===== src/rtl/bcd_counter_2digit.sv =====
// Two-digit BCD up/down counter with a tick prescaler, synchronous clear and
// parallel load; digits feed per-digit BCD-to-7-segment decoders directly.
module bcd_counter_2digit #(
  parameter int unsigned TICK_DIV = 50_000_000,
  parameter int unsigned MODULO   = 60
) (
  input  logic       clk,
  input  logic       rst_n,
  input  logic       en,
  input  logic       up,
  input  logic       clr,
  input  logic       load,
  input  logic [7:0] load_val,
  output logic [3:0] ones,
  output logic [3:0] tens,
  output logic       wrap,
  output logic       load_err
);

  localparam int unsigned PC_W = (TICK_DIV > 1) ? $clog2(TICK_DIV) : 1;
  localparam logic [PC_W-1:0] PC_LAST = PC_W'(TICK_DIV - 1);
  localparam logic [3:0] MAX_T = 4'((MODULO - 1) / 10);
  localparam logic [3:0] MAX_O = 4'((MODULO - 1) % 10);

  logic [PC_W-1:0] pc;
  logic            step;
  logic [3:0]      ld_t, ld_o;
  logic [7:0]      ld_bin;
  logic            ld_ok;

  // Next state for an up step: {wrap, tens, ones}; carries are decimal, per nibble.
  function automatic logic [8:0] bcd_inc(input logic [3:0] t, input logic [3:0] o);
    if (t == MAX_T && o == MAX_O) return {1'b1, 4'd0, 4'd0};
    else if (o == 4'd9)           return {1'b0, t + 4'd1, 4'd0};
    else                          return {1'b0, t, o + 4'd1};
  endfunction

  function automatic logic [8:0] bcd_dec(input logic [3:0] t, input logic [3:0] o);
    if (t == 4'd0 && o == 4'd0) return {1'b1, MAX_T, MAX_O};
    else if (o == 4'd0)         return {1'b0, t - 4'd1, 4'd9};
    else                        return {1'b0, t, o - 4'd1};
  endfunction

  assign step   = en && (pc == PC_LAST);
  assign ld_t   = load_val[7:4];
  assign ld_o   = load_val[3:0];
  assign ld_bin = 8'(ld_t) * 8'd10 + 8'(ld_o);
  assign ld_ok  = (ld_t <= 4'd9) && (ld_o <= 4'd9) && (ld_bin < 8'(MODULO));

  always_ff @(posedge clk or negedge rst_n) begin
    if (!rst_n) begin
      pc       <= '0;
      ones     <= 4'd0;
      tens     <= 4'd0;
      wrap     <= 1'b0;
      load_err <= 1'b0;
    end else begin
      wrap     <= 1'b0;
      load_err <= 1'b0;
      if (clr) begin
        pc   <= '0;
        ones <= 4'd0;
        tens <= 4'd0;
      end else if (load) begin
        // A rejected load freezes pc for this cycle and swallows any step.
        if (ld_ok) begin
          tens <= ld_t;
          ones <= ld_o;
          pc   <= '0;
        end else begin
          load_err <= 1'b1;
        end
      end else if (step) begin
        pc <= '0;
        if (up) {wrap, tens, ones} <= bcd_inc(tens, ones);
        else    {wrap, tens, ones} <= bcd_dec(tens, ones);
      end else if (en) begin
        pc <= pc + PC_W'(1);
      end
    end
  end

endmodule


===== config.mk =====
export PLATFORM = asap7
export DESIGN_NAME = bcd_counter_2digit
export DESIGN_NICKNAME = d
export VERILOG_FILES = /design/src/rtl/bcd_counter_2digit.sv
export SDC_FILE = /design/constraint.sdc
export NUM_CORES = 1
export LEC_CHECK = 0
export BUFFER_PORTS_ARGS = -buffer_cell BUFx2_ASAP7_75t_R
export CORE_UTILIZATION = 35
export CORNER = WC
export CTS_CLUSTER_SIZE = 14
export DETAILED_ROUTE_END_ITERATION = 6
export HOLD_SLACK_MARGIN = 12.0
export PLACE_DENSITY_LB_ADDON = 0.3
export SLEW_MARGIN = 20
export SYNTH_ARGS = -nofsm -noshare
export SYNTH_HDL_FRONTEND = slang
export SYNTH_SLANG_ARGS = --single-unit

===== constraint.sdc =====
# times in ps, capacitances in fF
create_clock -name clk -period 740 [get_ports clk]
set_input_delay 37 -clock clk [delete_from_list [all_inputs] [get_ports clk]]
set_output_delay 37 -clock clk [all_outputs]
set_load 10 [all_outputs]

After elaboration in Yosys (flattened, before gate mapping)
Index checks and enable logic that the tools add are counted.
{ "classes": {"n_eq_ne": 5, "multipliers": 1, "muxes": 26, "n_addsub": 6, "n_reduce_logical": 13, "order_cmp": 3} }
{ "op_table": {"columns": ["operator", "n"], "rows": [
  ["two-way mux 26 bit", 5],
  ["two-way mux 4 bit", 10],
  ["adder 26 x 1 -> 26 bit (second input constant)", 1],
  ["equality test 26 bit (second input constant)", 1],
  ["two-way mux 9 bit", 2],
  ["two-way mux 8 bit", 2],
  ["adder 4 x 1 -> 4 bit (second input constant)", 2],
  ["adder 8 x 4 -> 8 bit", 1],
  ["<= comparator 4 bit (second input constant)", 2],
  ["logical NOT 4 bit", 2],
  ["< comparator 8 x 6 -> 1 bit (second input constant)", 1],
  ["subtractor 4 x 1 -> 4 bit (second input constant)", 2],
  ["multiplier 4 x 3 -> 7 bit (second input constant)", 1],
  ["two-way mux 1 bit", 7],
  ["logical AND 1 bit", 5],
  ["inequality test 5 x 1 -> 1 bit (second input constant)", 1],
  ["nonzero test 5 bit", 1],
  ["equality test 4 x 3 -> 1 bit (second input constant)", 1],
  ["equality test 4 bit (second input constant)", 1],
  ["AND reduction 2 bit", 2],
  ["AND reduction 4 bit", 1],
  ["nonzero test 4 bit", 1],
  ["inequality test 3 x 2 -> 1 bit (second input constant)", 1],
  ["nonzero test 3 bit", 1]
]} }
{ "totals": {"output_inout_bits": 10, "in_bits": 14, "regBits": 36, "word_cells": 59} }

Depth between registers and ports, before layout
Gate-level depths: netlist of the first run.
{ "logic_depth": {"ltp_word": 7, "mapped_depth": 8, "ltp_nobuf": 6} }

Worst setup path after synthesis of the first run
Ideal clock, no wire load.
{ "synth_path": {"path_kind": "reg2reg", "startpoint": "register pc[1]", "endpoint": "register pc[24]", "period_less_slack_ps": 543.1, "setup_time_ps": 34.5, "path_buffers": 0, "stages_incl_launch_ff": 7, "setup_slack_ps": 196.9, "t_required_ps": 705.5, "arrival_time_ps": 508.7, "cell_sequence": "DFFASRHQNx1 OR4x1 OR4x1 OR5x1 OR5x1 XOR2x2 OA21x2"} }
{ "synth_between": {"elab_chain_len": 5, "word_cells_on_any_way": 9, "classes_between": "1 x add/sub; 1 x eq/ne; 4 x mux; 3 x reduce/logical"} }
{ "synth_lines": {"columns": ["item", "line", "text"], "rows": [
  ["from (decl)", "25", "logic [PC_W-1:0] pc;"],
  ["from (signal assigned)", "78", "pc <= pc + PC_W'(1);"],
  ["adder 26 x 1 -> 26 bit / equality test 26 bit (equally long branches)", "78, 44", null],
  ["two-way mux 26 bit / logical AND 1 bit (equally long branches)", "77, 44", null],
  ["two-way mux 26 bit", "73", "end else if (step) begin"],
  ["two-way mux 26 bit", "64", "end else if (load) begin"],
  ["two-way mux 26 bit", "60", "if (clr) begin"]
]} }
Parallel ways exist; a longest one is shown, timed or not. The select of a mux whose other input is x is not followed.
A chain may end at the register's enable or synchronous reset.

Worst setup path after layout of the first run
{ "layout_path": {"startpoint": "register pc[13]", "endpoint": "register tens[0]"} }
{ "layout_between": {"elab_chain_len": 4} }
{ "layout_lines": {"columns": ["item", "line", "text"], "rows": [
  ["equality test 26 bit", "44", "assign step = en && (pc == PC_LAST);"],
  ["logical AND 1 bit", "44", null],
  ["nonzero test 3 bit (no line)", null, null],
  ["AND reduction 4 bit (no line)", null, null],
  ["to (signal assigned)", "67", "tens <= ld_t;"],
  ["to (signal assigned)", "75", "if (up) {wrap, tens, ones} <= bcd_inc(tens, ones);"],
  ["to (signal assigned)", "76", "else {wrap, tens, ones} <= bcd_dec(tens, ones);"],
  ["to (decl)", "15", "output logic [3:0] tens,"]
]} }
Every way passes these cells.

==> results list, run 1 <==
- Based on the critical path, the design can be clocked at up to 1730 MHz.
- Clk_skew: 9.15 ps
- Power comes to 107 uW.
* Number of standard cells after synthesis: 250
* Post-synthesis instance area: 34.8 um2
- After detailed routing, the wire length on M2 is 276 um.
- The number of buffers and inverters on the critical path is 1.
- Leftover overflow at the end of global routing: 0
- Net switching is 41.6% of the power.
* Period minus WS final: 577 ps
* Period utilization: 78.0%
* M2 Resource Use GR: 13.5%
- At the worst endpoint, the required time is 793 ps.
- STA classifies the critical path startpoint as a flop.
* Wire length after detailed routing: 657 um
- Setup slack on the critical path of the routed design comes to 163 ps.
* Wire length on M3: 316 um
- For this run, the number of Yosys warnings is 1.
- Sequential elements use 39.2% of the synthesized area.
- In the synthesized netlist, the cells that appear most often are 36 x DFFASRHQNx1_ASAP7_75t_R, 21 x OR3x1_ASAP7_75t_R, 21 x OR4x1_ASAP7_75t_R.
- Sequential cells burn 36.7% of the power.
* Startpoint of the most critical hold path: load_val[6]
- By instance count, the leading cell after synthesis is DFFASRHQNx1_ASAP7_75t_R.
* Rows: 36
- The final route contains 2587 vias.
* Post_cts resized: 0
- Final estimated routing congestion in global placement: 0.545
- Number of failing hold endpoints at the final stage: 0
- Summed over its instances, the top area cell type makes up 39.2% of the synthesized netlist area.
- Relative contribution of the clock network to total power: 24.8%
* Die width: 12.0 um
- Synth unique cells: 35
- Clock tree synthesis inserted a total of 5 buffers.
- DRT iter0 DRCs: 133
- Dividing the detail-routed wire length by the instance count gives 1.68 um.
* Floorplan die area: 143 um2
* Number of clock sinks: 36
- After detailed placement, the design holds a cell count of 367.
- Count of non-filler cells in the finished layout: 392
- Slowest stage cell, crit path: DFFASRHQNx1_ASAP7_75t_R
* Total GRT Usage: 5.66%
* Worst-skew pair later-pin latency: 80 ps
- Category of the most critical setup path: flop to flop
- Number of global-route vias before repair: 2322
- After filler insertion, the fill cell instance count of the layout stands at 493.
- The die is 12.0 um tall.
- Global-route wire length before repair: 1100 um
- Switching pwr: 44.3 uW
* Worst min path class: input pin to flop
* PwrDens: 2580 nW/um2
- By instance count, the cell type seen most on the critical path is OR4x1_ASAP7_75t_R.
* Number of buffers inserted by port buffering: 23
* Primary FF master, synth: DFFASRHQNx1_ASAP7_75t_R
- The cell family contributing the most delay on the critical path is simple AND/OR/NAND/NOR gates.
- Origin of the critical flop-to-flop path: pc[13]
* Cell taking the most area after synthesis: DFFASRHQNx1_ASAP7_75t_R
- Clock-pin slew was measured on the worst setup and hold paths at 52 ps.
- Once layout is complete, the utilization of the core stands at 42.7%.
- Slowest Stage Delay on Critical Path: 129 ps
* Chain of cells forming the critical path: OR4x1, OR4x1, OA31x2, OR2x2, OA21x2, OAI22x1, BUFx2
- Post-synthesis register bit count: 36
- Top-Level Pins: 24
* Count of nets left with antenna violations after detail routing: 0
- Worst setup path start: pc[13]
- Worst-Margin Slew: 172 ps
- Clock tree from TritonCTS: built
- The initial utilization of the core area, before any placement, comes to 36.1%.
- Synthesis-to-finish area growth: 18.5%
* Buffer count from post-CTS setup fixing: 0
* Clock root buffer master: BUFx2_ASAP7_75t_R
- For this design the static power due to leakage is 394 nW.
* Core Box Area: 96.6 um2
- Entering global routing, the biggest net connects 37 pins.
* Critical Path End Type: flop
* Number of pins with negative max-slew slack in the final report: 0
* H-Tree Depth: 2
- The worst-case IR drop observed on VDD is 0.000700 V.
- Run status: completed
* # nets final: 333
- Count of TritonRoute iterations in the first routing pass: 3
* Max-slew headroom at the worst pin: 46.1%
- Before CTS, the worst setup slack after placement is 178 ps.
* Mean cell area of the mapped netlist: 0.139 um2
- Along the worst path, the maximum fanout reaches 29.
- M3 Use GR: 10.9%
* Final Setup Violations: 0
- Of the total power, combinational logic draws 38.4%.
- # diodes: 0
- In the final layout, the share of cells above drive strength 1 is 34.4%.
- Max-cap violations in this run came to 0.
* M4 track utilization from global routing: 2.18%
- DRC Markers: 0
- Counting flops with an async set or reset pin after synthesis yields a share of 100%.
- Internal power comes to 61.8 uW.
- M2 is the most crowded layer.
- Arrival time reported for the critical path endpoint: 631 ps
- Detailed placement ended at an HPWL of 481 um.
- Leading cell types by total area after synthesis: DFFASRHQNx1_ASAP7_75t_R 39%, OR4x1_ASAP7_75t_R 6.2%, OR3x1_ASAP7_75t_R 5.3%
* Setup total negative slack: 0 ps
- Setup repair after global routing left no endpoint under its margin.
- The clock passes through at most 2 buffers.
- In the detailed route, the total length drawn on M4 is 56 um.
- Using the TritonRoute via totals, the vias-per-cell ratio works out to 6.60.
-- metrics by stage --
step / hold WS (ps) / instance area, um2
5_1_grt: 13.3 / 41.3
3_3_place_gp: 62.2 / 39.1
6_report: 15.8 / 41.3
4_1_cts: 13.3 / 40.6
3_5_place_dp: 62.9 / 39.1
2_1_floorplan: 8.75 / 36.4
-- metal layers --
metal / share of wire [%] / up-vias
M1: - / 1003
M2: 42 / 1441
M3: 48 / 130
M4: 8.5 / 13
M5: 1.2 / 0
M6: 0 / 0
M7: 0 / -
-- flip-flops by register name, summed over array words and instances, names as in the netlist --
name / flops
tens: 4
wrap: 1
load_err: 1
ones: 4
pc: 26
-- cell type report --
class	count	area (um2)	share of cell area, %
Clock inverter	2	0.160	0.389
Tie cell	36	1.57	3.81
Timing Repair Buffer	40	3.12	7.56
Tap cell	72	2.10	5.09
Sequential cell	36	13.6	33.1
Multi-Input combinational cell	182	19.3	46.8
Clock buffer	6	0.569	1.38
Inverter	18	0.787	1.91
-- power by group through the flow --
stage,Clock [mW],Sequential (mW),Combinational [mW]
after CTS,0.0269,0.0391,0.0402
after global routing,0.0286,0.0395,0.0428
after global placement,0,0.0401,0.0392
after detailed placement,0,0.0400,0.0393
final,0.0265,0.0391,0.0409
after floorplan,0,0.0366,0.0369
-- worst paths after layout --
check                      endpoint  slack (ps)  cells past startpoint
hold / removal              tens[2]          16                      4
max in group asynchronous    pc[14]         663                      5
min in group asynchronous    pc[20]          40                      5
hold reg to reg              pc[11]          99                      1
setup / recovery            tens[0]         163                      7
setup reg to reg            tens[0]         163                      7
-- cells by family after synthesis --
logic type	synth area share, %
compound gates	16.7
other cells	0.126
simple gates	31.7
xor+xnor	6.99
buf+inv	5.23
flops	39.2
-- worst register-to-register path: cells and delay by family, from the launching register on --
| family | cells | stage delay, ps |
|---|---|---|
| AND/OR/NAND/NOR | 3 | 258 |
| AO/OA/AOI/OAI | 3 | 131 |
| flip-flops | 1 | 129 |
| buffers and inverters | 1 | 34 |
-- timing repair --
item | CTS | global route
endpoints found under the setup margin | 0 | 0
hold endpoints to repair | 43 | 10
hold buffers | 10 | 5
-- cells in the final DEF, fill, tap and decap left out, types with 10 or more instances in the layout --
cell                     count
AND3x1_ASAP7_75t_R          13
NAND2x1_ASAP7_75t_R         12
OA21x2_ASAP7_75t_R          13
TIEHIx1_ASAP7_75t_R         36
DFFASRHQNx1_ASAP7_75t_R     36
XOR2x2_ASAP7_75t_R          11
OR2x2_ASAP7_75t_R           14
BUFx2_ASAP7_75t_R           43
OR3x1_ASAP7_75t_R           21
INVx1_ASAP7_75t_R           18
AO21x1_ASAP7_75t_R          10
OR4x1_ASAP7_75t_R           21
AND2x2_ASAP7_75t_R          14
(Power assumes the default switching activity.)
==> inputs of run 2 (changes only) <==
Clock period 740 ps to 480 ps, I/O delays scaled along.
==> results list, run 2 (synthesis results as in run 1) <==
* Count of TritonRoute iterations in the first routing pass: 3
- H-Tree Depth: 2
- Maximum clock frequency: 1960 MHz
* DRC Markers: 0
- STA puts the critical path data arrival time at 561 ps.
- Unrepaired setup endpoints after global routing: true
- The setup path with the least slack is of type flop to flop.
- The routed design has 721 um of wire.
- The clock arrives with 10.9 ps of skew.
- Number of pins with negative max-slew slack in the final report: 0
* WL/cell: 1.68 um
- Count of nets left with antenna violations after detail routing: 0
* Slowest stage cell, crit path: DFFASRHQNx1_ASAP7_75t_R
- Clock Path Buffers: 2
* Period minus WS final: 509 ps
* Synthesis-to-finish area growth: 26.2%
* DRT iter0 DRCs: 79
* Register ranked first by flip-flop count: pc
- Regs by FF count: pc: 26 flops, ones: 4 flops, tens: 4 flops
- Worst slack at placement: -27.4 ps
- Run status: finished with violations
- The detailed router placed 2731 vias in this run.
* Final estimated routing congestion in global placement: 0.557
* Worst-Margin Slew: 194 ps
- Worst IR Drop VDD: 0.00115 V
* Most frequent cells in the layout: 82 x BUFx2_ASAP7_75t_R, 36 x DFFASRHQNx1_ASAP7_75t_R, 36 x TIEHIx1_ASAP7_75t_R
- Flop pwr share: 33.9%
- Chain of cells forming the critical path: OR4x1, OR4x1, OR4x2, OR5x1, XOR2x2, AND2x2
* Utilization after layout: 45.5%
- The worst setup path is captured at a flop.
- The tree is rooted in a BUFx2_ASAP7_75t_R.
- At the worst endpoint, the required time is 531 ps.
* Slowest Stage Delay on Critical Path: 102 ps
* Top-Level Pins: 24
* Internal power summed over all cells: 98.1 uW
* Relative contribution of the clock network to total power: 23.2%
- After layout, the worst path uses 106% of the clock period.
- Net switching is 41.1% of the power.
- The final layout contains 372 nets.
* Worst-skew pair later-pin latency: 81 ps
- Summed over all nets, the half-perimeter wirelength after detailed placement is 537 um.
- The die is 12.0 um wide.
* Rows: 36
* Switching pwr: 68.9 uW
* Most frequent standard cell in the layout excluding fill and tap cells: BUFx2_ASAP7_75t_R
- Clock transition at path regs: 56 ps
* # diodes: 0
* Number of buffers inserted by port buffering: 23
* Global-route wire length before repair: 1180 um
- Total GRT Usage: 6.17%
* Clock tree from TritonCTS: built
- Die extent in y: 12.0 um
- Core Box Area: 96.6 um2
* Number of failing hold endpoints at the final stage: 0
- Highest net fanout along the worst path: 8
- CP startpoint kind: flop
* Part of the total power dissipated in combinational logic: 42.9%
- Most numerous cell on the critical path: OR4x1_ASAP7_75t_R
* Setup slack after layout: -29.4 ps
- Final Setup Violations: 11
- Number of global-route vias before repair: 2506
- In this run the power density over the cells is 3810 nW/um2.
- The analysis attributes to cell leakage a power of 442 nW.
* Leftover overflow at the end of global routing: 0
- Max-slew headroom at the worst pin: 39.4%
- In the routed layout, each cell is associated on average with a via count of 6.35.
- Proportion of layout cells with a drive suffix above 1: 42.2%
* Number of clock sinks: 36
* Worst min path class: input pin to flop
- Once the floorplan was initialized, standard cells occupied 36.1% of the core.
- Violations in the final reports: setup timing
- Largest register FFs: 26
- Entering global routing, the biggest net connects 30 pins.
- The die covers 143 um2.
- Number of buffers inserted during clock tree synthesis: 5
- Max-cap violations in this run came to 0.
-- run 2: metrics by stage --
stage                     TNS (ps)  cell area (um2)  cells  hold slack [ps]  total power, mW
final                         -184             44.0    430             21.0            0.167
after global routing          -319             44.0    430             17.0            0.174
after CTS                     -148             43.9    429             19.3            0.168
after detailed placement      -145             41.6    400             51.6            0.128
after global placement       -94.4             41.6    400             50.8            0.127
after floorplan               -522             36.4    285            -4.25            0.113
-- run 2: worst paths after layout --
kind / cells after the start / start / endpoint / slack [ps]
setup / recovery: 6 / pc[2] / pc[21] / -29
hold / removal: 4 / load_val[0] / ones[0] / 21
min in group asynchronous: 5 / rst_n / pc[22] / 30
max in group asynchronous: 5 / rst_n / pc[23] / 362
hold reg to reg: 1 / pc[11] / pc[11] / 101
setup reg to reg: 6 / pc[2] / pc[21] / -29
-- run 2: critical path: cells and delay by family, from the launching register on --
family	cells	cell delay, ps
xor gates and xnor gates	1	51
DFF	1	102
and+or+nand+nor	5	330
-- run 2: layout make-up --
| class | count | area (um2) |
|---|---|---|
| fill | 516 | 52.6 |
| multi-input combinational | 182 | 19.3 |
| sequential | 36 | 13.6 |
| timing repair buffer | 79 | 5.85 |
| tap | 72 | 2.10 |
| tie | 36 | 1.57 |
| inverter | 18 | 0.816 |
| clock buffer | 6 | 0.569 |
| clock inverter | 1 | 0.0875 |
-- run 2: layer usage --
layer / part of all wire, % / GRT usage, % / routed length (um) / up-vias
M7: 0 / 0 / 0 / -
M6: 0 / 0 / 0 / 0
M5: 1.8 / 1.64 / 13 / 0
M4: 6.7 / 1.56 / 48 / 11
M3: 52 / 13.1 / 377 / 139
M2: 39 / 13.6 / 282 / 1501
M1: - / - / - / 1080
-- run 2: timing repair --
action,CTS,global route
pin swaps,6,10
setup endpoints to repair,13,17
setup buffers,3,1
resized for setup,0,1
hold buffers,19,0
endpoints found under the hold margin,45,0
-- run 2: power groups by stage --
| stage | combinational [mW] | sequential, mW | clock [mW] |
|---|---|---|---|
| finish | 0.0718 | 0.0567 | 0.0389 |
| global placement | 0.0692 | 0.0581 | 0 |
| CTS | 0.0716 | 0.0568 | 0.0398 |
| global route | 0.0751 | 0.0573 | 0.0419 |
| detailed placement | 0.0696 | 0.0581 | 0 |
| floorplan | 0.0570 | 0.0564 | 0 |
